<file path="config.mk">
export PLATFORM = asap7
export DESIGN_NAME = multicycle_ctrl
export DESIGN_NICKNAME = d
export VERILOG_FILES = /design/src/rtl/multicycle_ctrl.sv
export SDC_FILE = /design/constraint.sdc
export NUM_CORES = 1
export LEC_CHECK = 0
export BUFFER_PORTS_ARGS = -buffer_cell BUFx2_ASAP7_75t_R
export CAP_MARGIN = 20
export CELL_PAD_IN_SITES_DETAIL_PLACEMENT = 1
export CELL_PAD_IN_SITES_GLOBAL_PLACEMENT = 1
export CORE_AREA = 2 2 8.6 8.8
export CORNER = TC
export CTS_CLUSTER_SIZE = 14
export DETAILED_ROUTE_END_ITERATION = 12
export DIE_AREA = 0 0 10.6 10.8
export PLACE_DENSITY_LB_ADDON = 0.1
export SLEW_MARGIN = 5
export SYNTH_ARGS = -nofsm -noshare
export SYNTH_HDL_FRONTEND = slang
export SYNTH_SLANG_ARGS = --single-unit
</file>
<file path="constraint.sdc">
# times in ps, capacitances in fF
create_clock -name clk -period 290 [get_ports clk]
set_input_delay 0 -clock clk [delete_from_list [all_inputs] [get_ports clk]]
set_output_delay 0 -clock clk [all_outputs]
set_load 5 [all_outputs]
</file>
<file path="src/rtl/multicycle_ctrl.sv">
// Multicycle MIPS control sequencer: one FSM spreads each instruction over 3-5 states
// and stalls memory states on the MIO_ready handshake.
module multicycle_ctrl (
    input  logic       clk,
    input  logic       reset,
    input  logic [5:0] OP,
    input  logic [5:0] Funct,
    input  logic       Zero,
    input  logic       MIO_ready,
    output logic       PCWrite,
    output logic       IorD,
    output logic       MemRead,
    output logic       MemWrite,
    output logic       CPU_MIO,
    output logic       IRWrite,
    output logic [1:0] RegDst,
    output logic [1:0] MemtoReg,
    output logic       RegWrite,
    output logic       ALUSrcA,
    output logic [1:0] ALUSrcB,
    output logic       ExtOp,
    output logic [2:0] ALU_Control,
    output logic [1:0] PCSource,
    output logic [3:0] state,
    output logic       illegal
);

    typedef enum logic [3:0] {
        ST_IF   = 4'd0,  ST_ID  = 4'd1,  ST_MADR = 4'd2,  ST_MRD = 4'd3,
        ST_LWB  = 4'd4,  ST_MWR = 4'd5,  ST_REX  = 4'd6,  ST_RWB = 4'd7,
        ST_BR   = 4'd8,  ST_J   = 4'd9,  ST_IEX  = 4'd10, ST_IWB = 4'd11,
        ST_JAL  = 4'd12, ST_JR  = 4'd13
    } state_t;

    localparam logic [2:0] ALU_ADD = 3'b010, ALU_SUB = 3'b110, ALU_AND = 3'b000,
                           ALU_OR  = 3'b001, ALU_SLT = 3'b111, ALU_NOR = 3'b100,
                           ALU_XOR = 3'b011;

    localparam logic [5:0] OP_RTYPE = 6'b000000, OP_LW   = 6'b100011, OP_SW   = 6'b101011,
                           OP_BEQ   = 6'b000100, OP_BNE  = 6'b000101, OP_J    = 6'b000010,
                           OP_JAL   = 6'b000011, OP_ADDI = 6'b001000, OP_ANDI = 6'b001100,
                           OP_ORI   = 6'b001101, OP_SLTI = 6'b001010;
    localparam logic [5:0] FUNCT_JR = 6'b001000;

    state_t cur_state, nxt_state;
    logic [2:0] r_alu;
    logic [2:0] i_alu;
    logic       i_ext;

    // NOTE: sequential state uses non-blocking assignment; the async reset is in the sensitivity list.
    always_ff @(posedge clk or negedge reset) begin
        if (!reset) cur_state <= ST_IF;
        else        cur_state <= nxt_state;
    end

    assign state = cur_state;

    // R-type and I-type ALU decodes; IR is stable for the whole instruction.
    always_comb begin
        unique case (Funct)
            6'b100010: r_alu = ALU_SUB;
            6'b100100: r_alu = ALU_AND;
            6'b100101: r_alu = ALU_OR;
            6'b101010: r_alu = ALU_SLT;
            6'b100111: r_alu = ALU_NOR;
            6'b100110: r_alu = ALU_XOR;
            default:   r_alu = ALU_ADD;
        endcase
    end

    always_comb begin
        i_alu = ALU_ADD;
        i_ext = 1'b1;
        case (OP)
            OP_SLTI: i_alu = ALU_SLT;
            OP_ANDI: begin i_alu = ALU_AND; i_ext = 1'b0; end
            OP_ORI:  begin i_alu = ALU_OR;  i_ext = 1'b0; end
            default: ;
        endcase
    end

    // NOTE: every output gets a default before the case so no latch can be inferred.
    always_comb begin
        nxt_state   = ST_IF;
        PCWrite     = 1'b0;
        IorD        = 1'b0;
        MemRead     = 1'b0;
        MemWrite    = 1'b0;
        CPU_MIO     = 1'b0;
        IRWrite     = 1'b0;
        RegDst      = 2'b00;
        MemtoReg    = 2'b00;
        RegWrite    = 1'b0;
        ALUSrcA     = 1'b0;
        ALUSrcB     = 2'b00;
        ExtOp       = 1'b0;
        ALU_Control = 3'b000;
        PCSource    = 2'b00;
        illegal     = 1'b0;

        case (cur_state)
            ST_IF: begin
                MemRead     = 1'b1;
                CPU_MIO     = 1'b1;
                ALUSrcB     = 2'b01;
                ALU_Control = ALU_ADD;
                // Held in reset, the fetch decode shows but nothing is loaded.
                PCWrite     = MIO_ready & reset;
                IRWrite     = MIO_ready & reset;
                nxt_state   = MIO_ready ? ST_ID : ST_IF;
            end
            ST_ID: begin
                ALUSrcB     = 2'b11;
                ExtOp       = 1'b1;
                ALU_Control = ALU_ADD;
                case (OP)
                    OP_RTYPE:                         nxt_state = (Funct == FUNCT_JR) ? ST_JR : ST_REX;
                    OP_LW, OP_SW:                     nxt_state = ST_MADR;
                    OP_BEQ, OP_BNE:                   nxt_state = ST_BR;
                    OP_J:                             nxt_state = ST_J;
                    OP_JAL:                           nxt_state = ST_JAL;
                    OP_ADDI, OP_ANDI, OP_ORI, OP_SLTI: nxt_state = ST_IEX;
                    default: begin
                        nxt_state = ST_IF;
                        illegal   = 1'b1;
                    end
                endcase
            end
            ST_MADR: begin
                ALUSrcA     = 1'b1;
                ALUSrcB     = 2'b10;
                ExtOp       = 1'b1;
                ALU_Control = ALU_ADD;
                nxt_state   = (OP == OP_SW) ? ST_MWR : ST_MRD;
            end
            ST_MRD: begin
                IorD      = 1'b1;
                MemRead   = 1'b1;
                CPU_MIO   = 1'b1;
                nxt_state = MIO_ready ? ST_LWB : ST_MRD;
            end
            ST_LWB: begin
                MemtoReg = 2'b01;
                RegWrite = 1'b1;
            end
            ST_MWR: begin
                IorD      = 1'b1;
                MemWrite  = 1'b1;
                CPU_MIO   = 1'b1;
                nxt_state = MIO_ready ? ST_IF : ST_MWR;
            end
            ST_REX: begin
                ALUSrcA     = 1'b1;
                ALU_Control = r_alu;
                nxt_state   = ST_RWB;
            end
            ST_RWB: begin
                RegDst   = 2'b01;
                RegWrite = 1'b1;
            end
            ST_BR: begin
                ALUSrcA     = 1'b1;
                ALU_Control = ALU_SUB;
                PCSource    = 2'b01;
                PCWrite     = (OP == OP_BNE) ? ~Zero : Zero;
            end
            ST_J: begin
                PCSource = 2'b10;
                PCWrite  = 1'b1;
            end
            ST_JAL: begin
                PCSource = 2'b10;
                PCWrite  = 1'b1;
                RegDst   = 2'b10;
                MemtoReg = 2'b10;
                RegWrite = 1'b1;
            end
            ST_JR: begin
                PCSource = 2'b11;
                PCWrite  = 1'b1;
            end
            ST_IEX: begin
                ALUSrcA     = 1'b1;
                ALUSrcB     = 2'b10;
                ALU_Control = i_alu;
                ExtOp       = i_ext;
                nxt_state   = ST_IWB;
            end
            ST_IWB: begin
                ALU_Control = i_alu;
                ExtOp       = i_ext;
                RegWrite    = 1'b1;
            end
            default: nxt_state = ST_IF;
        endcase
    end

endmodule

</file>
==> results.md, run 1 <==
- Crit path cell chain: INVx2, AND5x1, AND3x1, OR3x1, BUFx2
- DRT antenna net count: 0
- First-pass GRT wire length: 616 um
- DRT iter0 DRCs: 23
- Setup ws final: 11.31 ps
- Startpoint types: flop
- Clock root buffer: BUFx2
- R2r worst-path depth: 5
- Sequential element share of the synthesized area: 12.26%
- Router iterations before antenna repair: 2
- Critical R2R Launch: state[2]
- Crit path max fanout: 9
- Htree depth: 1
- Max reg flops: 4
- Area leader, netlist: DFFASRHQNx1
- CP max-delay cell: DFFASRHQNx1
- GR Overflow Total: 0
- Rows: 24
- Crit-path max cell delay: 89 ps
- Mapped cell area: 12.36 um^2
- Final setup vio count: 0
- Slew @ Worst Pin: 81.03 ps
- R2r setup slk: 38 ps
- Period utilization: 96.10%
- Ports: 41
- Number of buffers created by CTS: 3
- Initial Utilization: 29.20%
- VDD IR max: 0.002252 V
- CTS tree: built
- Setup Slack @ Placement: 41.29 ps
- Final Hold Fails: 0
- Primary FF master, synth: DFFASRHQNx1
- Post-synth ARST share: 100.0%
- Number of global-route vias before repair: 1247
- Clock sinks: 4
- Port bufs: 40
- Critical path arrival: 279 ps
- Largest net degree at the start of global routing: 14
- Most common cell in the netlist: INVx1
- Die ar.: 114.5 um^2
- DRC viols: 0
- Cell variety after synth: 31
- Synth area leaders: DFFASRHQNx1 12%, AND4x1 7.4%, AND3x1 6.4%, AO21x1 5.7%, OA211x2 5.7%
- Sum Neg Setup Slack: 0 ps
- Die W: 10.60 um
- Final HPWL DP: 334.7 um
- Max clock buf depth: 2
- WS Path Type: flop to output port
- Element type at the critical path end: output port
- Vias/cell: 6.265
- Die Y: 10.80 um
- CORE AREA: 42.34 um^2
- RSZ-0062 raised after global routing: false
- Slew Limit Fails: 0
- Crit path required time: 290 ps
- All-Layer GR Usage: 4.159%
- Avg WL per Cell: 1.886 um
- Total number of vias: 1322
- Flops & latches, synth: 4
- Max Fclk: 3.588 GHz
- Top cell type's share of synthesized area: 12.26%
- Ys Warns: 1
- Slew Limit Headroom: 74.68%
- # hold bufs at CTS: 3
- Outcome: complete, no violations
- Max_cap viols: 0
- Hold WC Path Type: primary input to async pin
- Area Growth Syn to Fin: 38.09%
- Routed WL: 398 um
- Gp weighted congestion: 0.5099
- Post-synth top cells: 11 x INVx1, 9 x AND3x1, 9 x AND4x1
- Min cycle time layout: 278.7 ps
- Skew-Pair Late Insertion Delay: 35 ps
- Syn_area_per_cell: 0.1057 um^2
- Clock transition at path regs: 10 ps
- Net count, final: 181
- ANT cells: 0
- Post-Syn Instances: 117
- Share of layout cells above drive strength 1: 51.53%
- R2r endpoint: state[0]
- Fillers: 323
- Clock Skew: 1.670 ps
- Cell Pwr Density: 20770 mW/mm^2
- Leak: 14.79 nW
- # resized after CTS: 0
- Post-route total power: 0.3546 mW
- Post-CTS Setup Bufs: 0
## layout make-up
type	instances	area, um^2	share of cell area, %
flip-flops and latches	4	1.516	8.881
well taps	48	1.400	8.198
repair buffers	48	3.630	21.26
tie cells	4	0.1750	1.025
multi-input cells	87	9.287	54.40
inverters	17	0.8456	4.953
clock buffers	3	0.2187	1.281
## per-layer routing
| metal | wire, um | global-route usage (%) |
|---|---|---|
| M7 | 0 | 0 |
| M6 | 0 | 0 |
| M5 | 28 | 2.077 |
| M4 | 30 | 1.380 |
| M3 | 183 | 8.301 |
| M2 | 154 | 8.459 |
## cells by family after synthesis
kind of cell,Yosys count,synth area share (%)
and+or+nand+nor,49,39.03
buffers and inverters,25,12.26
other,1,0.3538
AOI/OAI and AO/OA,33,29.60
xor gates and xnor gates,5,6.486
DFF,4,12.26
## report_power, final
group	switching, mW	total, mW	internal [mW]
combinational	0.173	0.302	0.129
sequential	0.0125	0.0354	0.0229
clock	0.00665	0.0170	0.0104
total	0.192	0.355	0.163
## worst max-delay path, delay by kind of cell, from the launching register on
kind | cells | cell delay [ps]
and+or+nand+nor | 3 | 91
DFF | 1 | 89
buffers and inverters | 2 | 61
## cell usage in the layout (no fill, tap or decap), types with 6 or more instances in the layout
cell type,count
INVx1,11
AND3x1,9
AO21x1,8
AND4x1,9
AND2x2,7
BUFx2,46
OA211x2,6
## how the worst max path moves through the flow
stage	from	end	cells after the start
CTS	state[2]	ALU_Control[2]	5
finish	state[2]	ALU_Control[2]	5
global route	state[2]	ALU_Control[2]	5
global placement	state[2]	state[0]	5
detailed placement	state[2]	state[0]	5
floorplan	state[1]	ALU_Control[2]	5
## stage by stage
step	util (%)	hold WS (ps)	std cells	cell area, um^2
3_3_place_gp	39.29	-2.727	205	16.64
6_report	40.32	9.755	211	17.07
2_1_floorplan	-	-21.16	120	12.50
5_1_grt	40.32	11.20	211	17.07
4_1_cts	40.32	8.712	211	17.07
3_5_place_dp	39.29	-2.818	205	16.64
Note: power is estimated with default switching activity, not from simulation.
==> inputs of run 2 (changes only) <==
--- a/config.mk
+++ b/config.mk
@@ -5,15 +5,16 @@
 export SDC_FILE = /design/constraint.sdc
 export NUM_CORES = 1
 export LEC_CHECK = 0
+export ABC_AREA = 1
 export BUFFER_PORTS_ARGS = -buffer_cell BUFx2_ASAP7_75t_R
 export CAP_MARGIN = 20
 export CELL_PAD_IN_SITES_DETAIL_PLACEMENT = 1
 export CELL_PAD_IN_SITES_GLOBAL_PLACEMENT = 1
-export CORE_AREA = 2 2 8.6 8.8
+export CORE_AREA = 2 2 9 9.2
 export CORNER = TC
 export CTS_CLUSTER_SIZE = 14
 export DETAILED_ROUTE_END_ITERATION = 12
-export DIE_AREA = 0 0 10.6 10.8
+export DIE_AREA = 0 0 11 11.2
 export PLACE_DENSITY_LB_ADDON = 0.1
 export SLEW_MARGIN = 5
 export SYNTH_ARGS = -nofsm -noshare
==> results.md, run 2 <==
- Ports: 41
- Share of layout cells above drive strength 1: 41.76%
- Avg WL per Cell: 1.637 um
- GRT M3 Usage: 8.455%
- Post-synthesis simple-gate area fraction: 61.36%
- Slew Limit Fails: 0
- Post-synth top cells: 26 x NAND2x1, 22 x NOR2x1, 13 x INVx1
- Post-synth ARST share: 100.0%
- Syn_area_per_cell: 0.1024 um^2
- Fillers: 362
- Final Util: 38.49%
- Area leader, netlist: NAND2x1
- Port bufs: 40
- Mapped cell area: 13.92 um^2
- Adder-cell share of the synthesized area: 0%
- Comb power frac: 81.9%
- Max clock buf depth: 2
- Number of buffers created by CTS: 3
- Gp weighted congestion: 0.5432
- RSZ-0062 raised after global routing: false
- Slew Limit Headroom: 76.69%
- Sequential share of power: 12.2%
- Ys Warns: 1
- Flops & latches, synth: 4
- Period utilization: 93.87%
- DRC viols: 0
- Vias/cell: 5.081
- Post-Syn Instances: 136
- Largest net degree at the start of global routing: 8
- Final HPWL DP: 364.3 um
- Net Switching: 0.1645 mW
- VDD IR max: 0.002340 V
- Post-CTS Setup Bufs: 0
- Slew @ Worst Pin: 74.60 ps
- Skew-Pair Late Insertion Delay: 34 ps
- # resized after CTS: 0
- Cell Pwr Density: 15080 mW/mm^2
- DRT antenna net count: 0
- Leak: 15.60 nW
- Rows: 26
- Grt M4 use: 1.387%
- Clock sinks: 4
- Most common cell after layout, fill and taps aside: BUFx2
- ANT cells: 0
- DRT iter0 DRCs: 11
- Total number of vias: 1189
- Footprint of the multi-input gates: 11.11 um^2
- First-pass GRT wire length: 622 um
- Area Growth Syn to Fin: 34.14%
- Die Y: 11.20 um
- Compound-Gate Fraction of Synth Area: 17.28%
- XOR/XNOR Fraction of Synth Area: 1.152%
- Most common cell in the netlist: NAND2x1
- Router iterations before antenna repair: 2
- Sum Neg Setup Slack: 0 ps
- Most frequent cells in the layout: 46 x BUFx2, 26 x NAND2x1, 22 x NOR2x1, 13 x INVx1, 12 x OAI21x1
- # hold bufs at CTS: 3
- Clock transition at path regs: 10 ps
- Primary FF master, synth: DFFASRHQNx1
- All-Layer GR Usage: 3.875%
- Sequential cell area: 1.516 um^2
- Crit path required time: 290 ps
- Top cell type's share of synthesized area: 16.34%
- Die ar.: 123.2 um^2
- Htree depth: 1
- Placed cells: 228
- Max Fclk: 3.674 GHz
- Clk pwr share: 5.9%
- Initial Utilization: 28.70%
- CORE AREA: 48.52 um^2
- Crit path max fanout: 6
- Max_cap viols: 0
- Routed WL: 383 um
- Synth area leaders: NAND2x1 16%, NOR2x1 14%, DFFASRHQNx1 11%, OAI21x1 10%, AND2x2 6.9%
- Outcome: complete, no violations
- CTS tree: built
- Net count, final: 200
- Startpoint types: flop
- M2 Usage GRT: 6.928%
- Cell variety after synth: 28
- Final Hold Fails: 0
- Clock Skew: 1.261 ps
- Min cycle time layout: 272.2 ps
- Critical path arrival: 272 ps
- GR Overflow Total: 0
- Sequential element share of the synthesized area: 10.89%
- Switching Share: 58.43%
- Top Usage Layer GRT: M3
- Die W: 11 um
- Final setup vio count: 0
- WS Path Type: flop to output port
- Layout Cells excl Fill: 234
- Element type at the critical path end: output port
- Hold WC Path Type: primary input to async pin
- Number of global-route vias before repair: 1282
- Internal power: 0.1170 mW
- Clock root buffer: BUFx2
- Combinational family with the most area after synthesis: simple AND/OR/NAND/NOR gates
- Max reg flops: 4
==> run 2: cells by family (layout without fill, tap and decap cells) <==
| kind of cell | Yosys count | after routing |
|---|---|---|
| AND/OR/NAND/NOR | 86 | 86 |
| AO/OA/AOI/OAI | 21 | 21 |
| flip-flops | 4 | 4 |
| XOR/XNOR | 1 | 1 |
| buffers and inverters | 23 | 66 |
| other | 1 | 4 |
==> run 2: path summary, 6_finish.rpt <==
| check | from | to | slack, ps | cells after the start |
|---|---|---|---|---|
| min in group clk | MIO_ready | state[2] | 9 | 4 |
| max in group asynchronous | reset | state[0] | 264 | 4 |
| hold / removal | reset | state[2] | 9 | 4 |
| hold reg to reg | state[3] | state[3] | 121 | 4 |
| setup reg to reg | state[2] | state[1] | 56 | 5 |
| setup / recovery | state[2] | PCWrite | 18 | 6 |
==> run 2: area by class of cell <==
| class | count | share of cell area [%] |
|---|---|---|
| multi-input combinational | 108 | 59.48 |
| timing repair buffer | 43 | 16.78 |
| sequential | 4 | 8.119 |
| tap | 52 | 8.119 |
| inverter | 20 | 5.386 |
| clock buffer | 3 | 1.171 |
| tie | 4 | 0.9368 |
==> run 2: routing by layer <==
layer  share of wire [%]  wire, um
M7                     0         0
M6                     0         0
M5                   7.0        27
M4                   7.3        28
M3                    50       191
M2                    36       136
==> run 2: worst max-delay path: stages (launching register included) <==
cell	delay, ps
DFFASRHQNx1	85
AND2x2	46
AND2x2	29
AND3x4	25
NOR2x1	12
OAI21x1	11
BUFx2	28
==> run 2: metrics by stage <==
stage	instance area, um^2	hold slack [ps]	setup WS (ps)	power, mW
after floorplan	14.06	-21.16	60.14	0.2097
after global placement	18.24	-2.990	54.21	0.2677
after detailed placement	18.24	-2.824	52.99	0.2689
after CTS	18.68	7.804	16.70	0.2865
after global routing	18.68	7.996	6.216	0.2952
final	18.68	8.575	17.78	0.2816
==> run 2: power by group through the flow <==
stage               clock network, mW  logic, mW  registers [mW]
floorplan                           0      0.177          0.0331
global placement                    0      0.233          0.0342
detailed placement                  0      0.234          0.0345
global route                   0.0179      0.242          0.0350
finish                         0.0166      0.231          0.0344
CTS                            0.0169      0.235          0.0344
==> inputs of run 3 (changes only) <==
==> constraint.sdc (replaced) <==
# times in ps, capacitances in fF
create_clock -name clk -period 275 [get_ports clk]
set_input_delay 0 -clock clk [delete_from_list [all_inputs] [get_ports clk]]
set_output_delay 0 -clock clk [all_outputs]
set_load 5 [all_outputs]
==> results.md, run 3 (same netlist as run 2, synthesis figures left out) <==
- Most common cell after layout, fill and taps aside: BUFx2
- Die ar.: 123.2 um^2
- Clock Skew: 1.389 ps
- Die Y: 11.20 um
- Largest net degree at the start of global routing: 8
- Net Switching: 0.1740 mW
- Slew @ Worst Pin: 74.31 ps
- Min cycle time layout: 265.0 ps
- Number of global-route vias before repair: 1282
- Slew Limit Fails: 0
- First-pass GRT wire length: 622 um
- Switching Share: 58.12%
- Internal power: 0.1254 mW
- CP max-delay cell: DFFASRHQNx1
- R2r endpoint: state[1]
- Number of buffers created by CTS: 3
- Startpoint types: flop
- Clock root buffer: BUFx2
- Slew Limit Headroom: 76.78%
- Max clock buf depth: 2
- DRT iter0 DRCs: 11
- Router iterations before antenna repair: 3
- Final Hold Fails: 0
- Hold WC Path Type: primary input to async pin
- Clk pwr share: 5.9%
- DRT antenna net count: 0
- Top Family by Delay on Critical Path: simple AND/OR/NAND/NOR gates
- R2r setup slk: 45 ps
- Total number of vias: 1204
- Max reg flops: 4
- CP dominant cell by count: AND2x2
- Max_cap viols: 0
- Share of layout cells above drive strength 1: 43.24%
- Skew-Pair Late Insertion Delay: 34 ps
- Element type at the critical path end: output port
- Fillers: 364
- Period utilization: 96.37%
- Final setup vio count: 0
- Cell Pwr Density: 15800 mW/mm^2
- Critical R2R Launch: state[1]
- Avg WL per Cell: 1.633 um
- Ports: 41
- RSZ-0062 raised after global routing: true
- R2r worst-path depth: 7
- Sum Neg Setup Slack: 0 ps
- Leak: 16.16 nW
- Gp weighted congestion: 0.5432
- Crit path cell chain: AND2x2, AND2x2, AND3x4, NOR2x1, OAI21x1, BUFx2
- Rows: 26
- Comb power frac: 82.2%
- Net count, final: 203
- Sequential cell area: 1.516 um^2
- Max Fclk: 3.773 GHz
- VDD IR max: 0.002437 V
- Crit-path max cell delay: 80 ps
- Port bufs: 40
- Sequential share of power: 11.9%
- Final HPWL DP: 364.3 um
- DRC viols: 0
- Area Growth Syn to Fin: 36.12%
- Footprint of the multi-input gates: 11.12 um^2
- Fin area: 18.95 um^2
- Htree depth: 1
- Crit path max fanout: 6
- ANT cells: 0
- Critical path arrival: 265 ps
- Vias/cell: 5.080
- Most frequent cells in the layout: 46 x BUFx2, 26 x NAND2x1, 22 x NOR2x1, 13 x INVx1, 12 x OAI21x1
- Routed WL: 387 um
- CORE AREA: 48.52 um^2
- Outcome: complete, no violations
- Crit path buf inv count: 1
- Initial Utilization: 28.70%
- CTS tree: built
- Clock sinks: 4
- WS Path Type: flop to output port
- All-Layer GR Usage: 3.875%
- GR Overflow Total: 0
- Clock transition at path regs: 10 ps
- Placement Cell Area: 18.24 um^2
- Crit path required time: 275 ps
- Die W: 11 um
## run 3: repair_timing
action                                  4_1_cts  5_1_grt
hold endpoints to repair                      4        0
endpoints found under the setup margin        0        5
setup buffers                                 0        3
resized for setup                             0        1
hold buffers                                  3        0
## run 3: worst reg2reg max path, stage by stage, from the launching register on
cell	delay (ps)
DFFASRHQNx1	86
NOR2x1	40
NAND2x2	21
INVx2	13
NAND2x1	11
OAI21x1	11
NOR2x1	16
NAND2x1	14
## run 3: cell type report
class / instances / area share, %
tie: 4 / 0.9231
sequential: 4 / 8.000
multi-input combinational: 108 / 58.69
inverter: 20 / 5.308
tap: 52 / 8.000
clock buffer: 3 / 1.154
timing repair buffer: 46 / 17.92
## run 3: power by group through the flow
stage	clock, mW	combinational [mW]	sequential, mW
2_1_floorplan	0	0.186	0.0349
3_3_place_gp	0	0.246	0.0361
3_5_place_dp	0	0.247	0.0364
4_1_cts	0.0178	0.248	0.0363
5_1_grt	0.0189	0.259	0.0363
6_report	0.0176	0.246	0.0357
## run 3: metal layers
layer / wire (um) / track usage (%)
M7: 0 / 0
M6: 0 / 0
M5: 26 / 1.993
M4: 28 / 1.387
M3: 196 / 8.455
M2: 135 / 6.928
## run 3: worst max-delay path by stage
stage,startpoint,to,slack [ps],cells after the start
finish,state[2],PCWrite,10,6
global route,state[2],PCWrite,-2,6
CTS,state[2],PCWrite,2,6
detailed placement,state[2],state[1],38,5
global placement,state[2],state[1],39,5
floorplan,state[1],state[2],45,6
## run 3: stage by stage
step	cells	util, %	total power [mW]	setup WS (ps)	hold slack [ps]
final	237	39.06	0.2994	9.989	8.365
after detailed placement	228	37.59	0.2836	37.99	-2.824
after global routing	237	39.06	0.3138	-1.555	7.996
after floorplan	139	-	0.2211	45.14	-21.16
after global placement	228	37.59	0.2823	39.21	-2.989
after CTS	234	38.49	0.3021	1.702	7.804
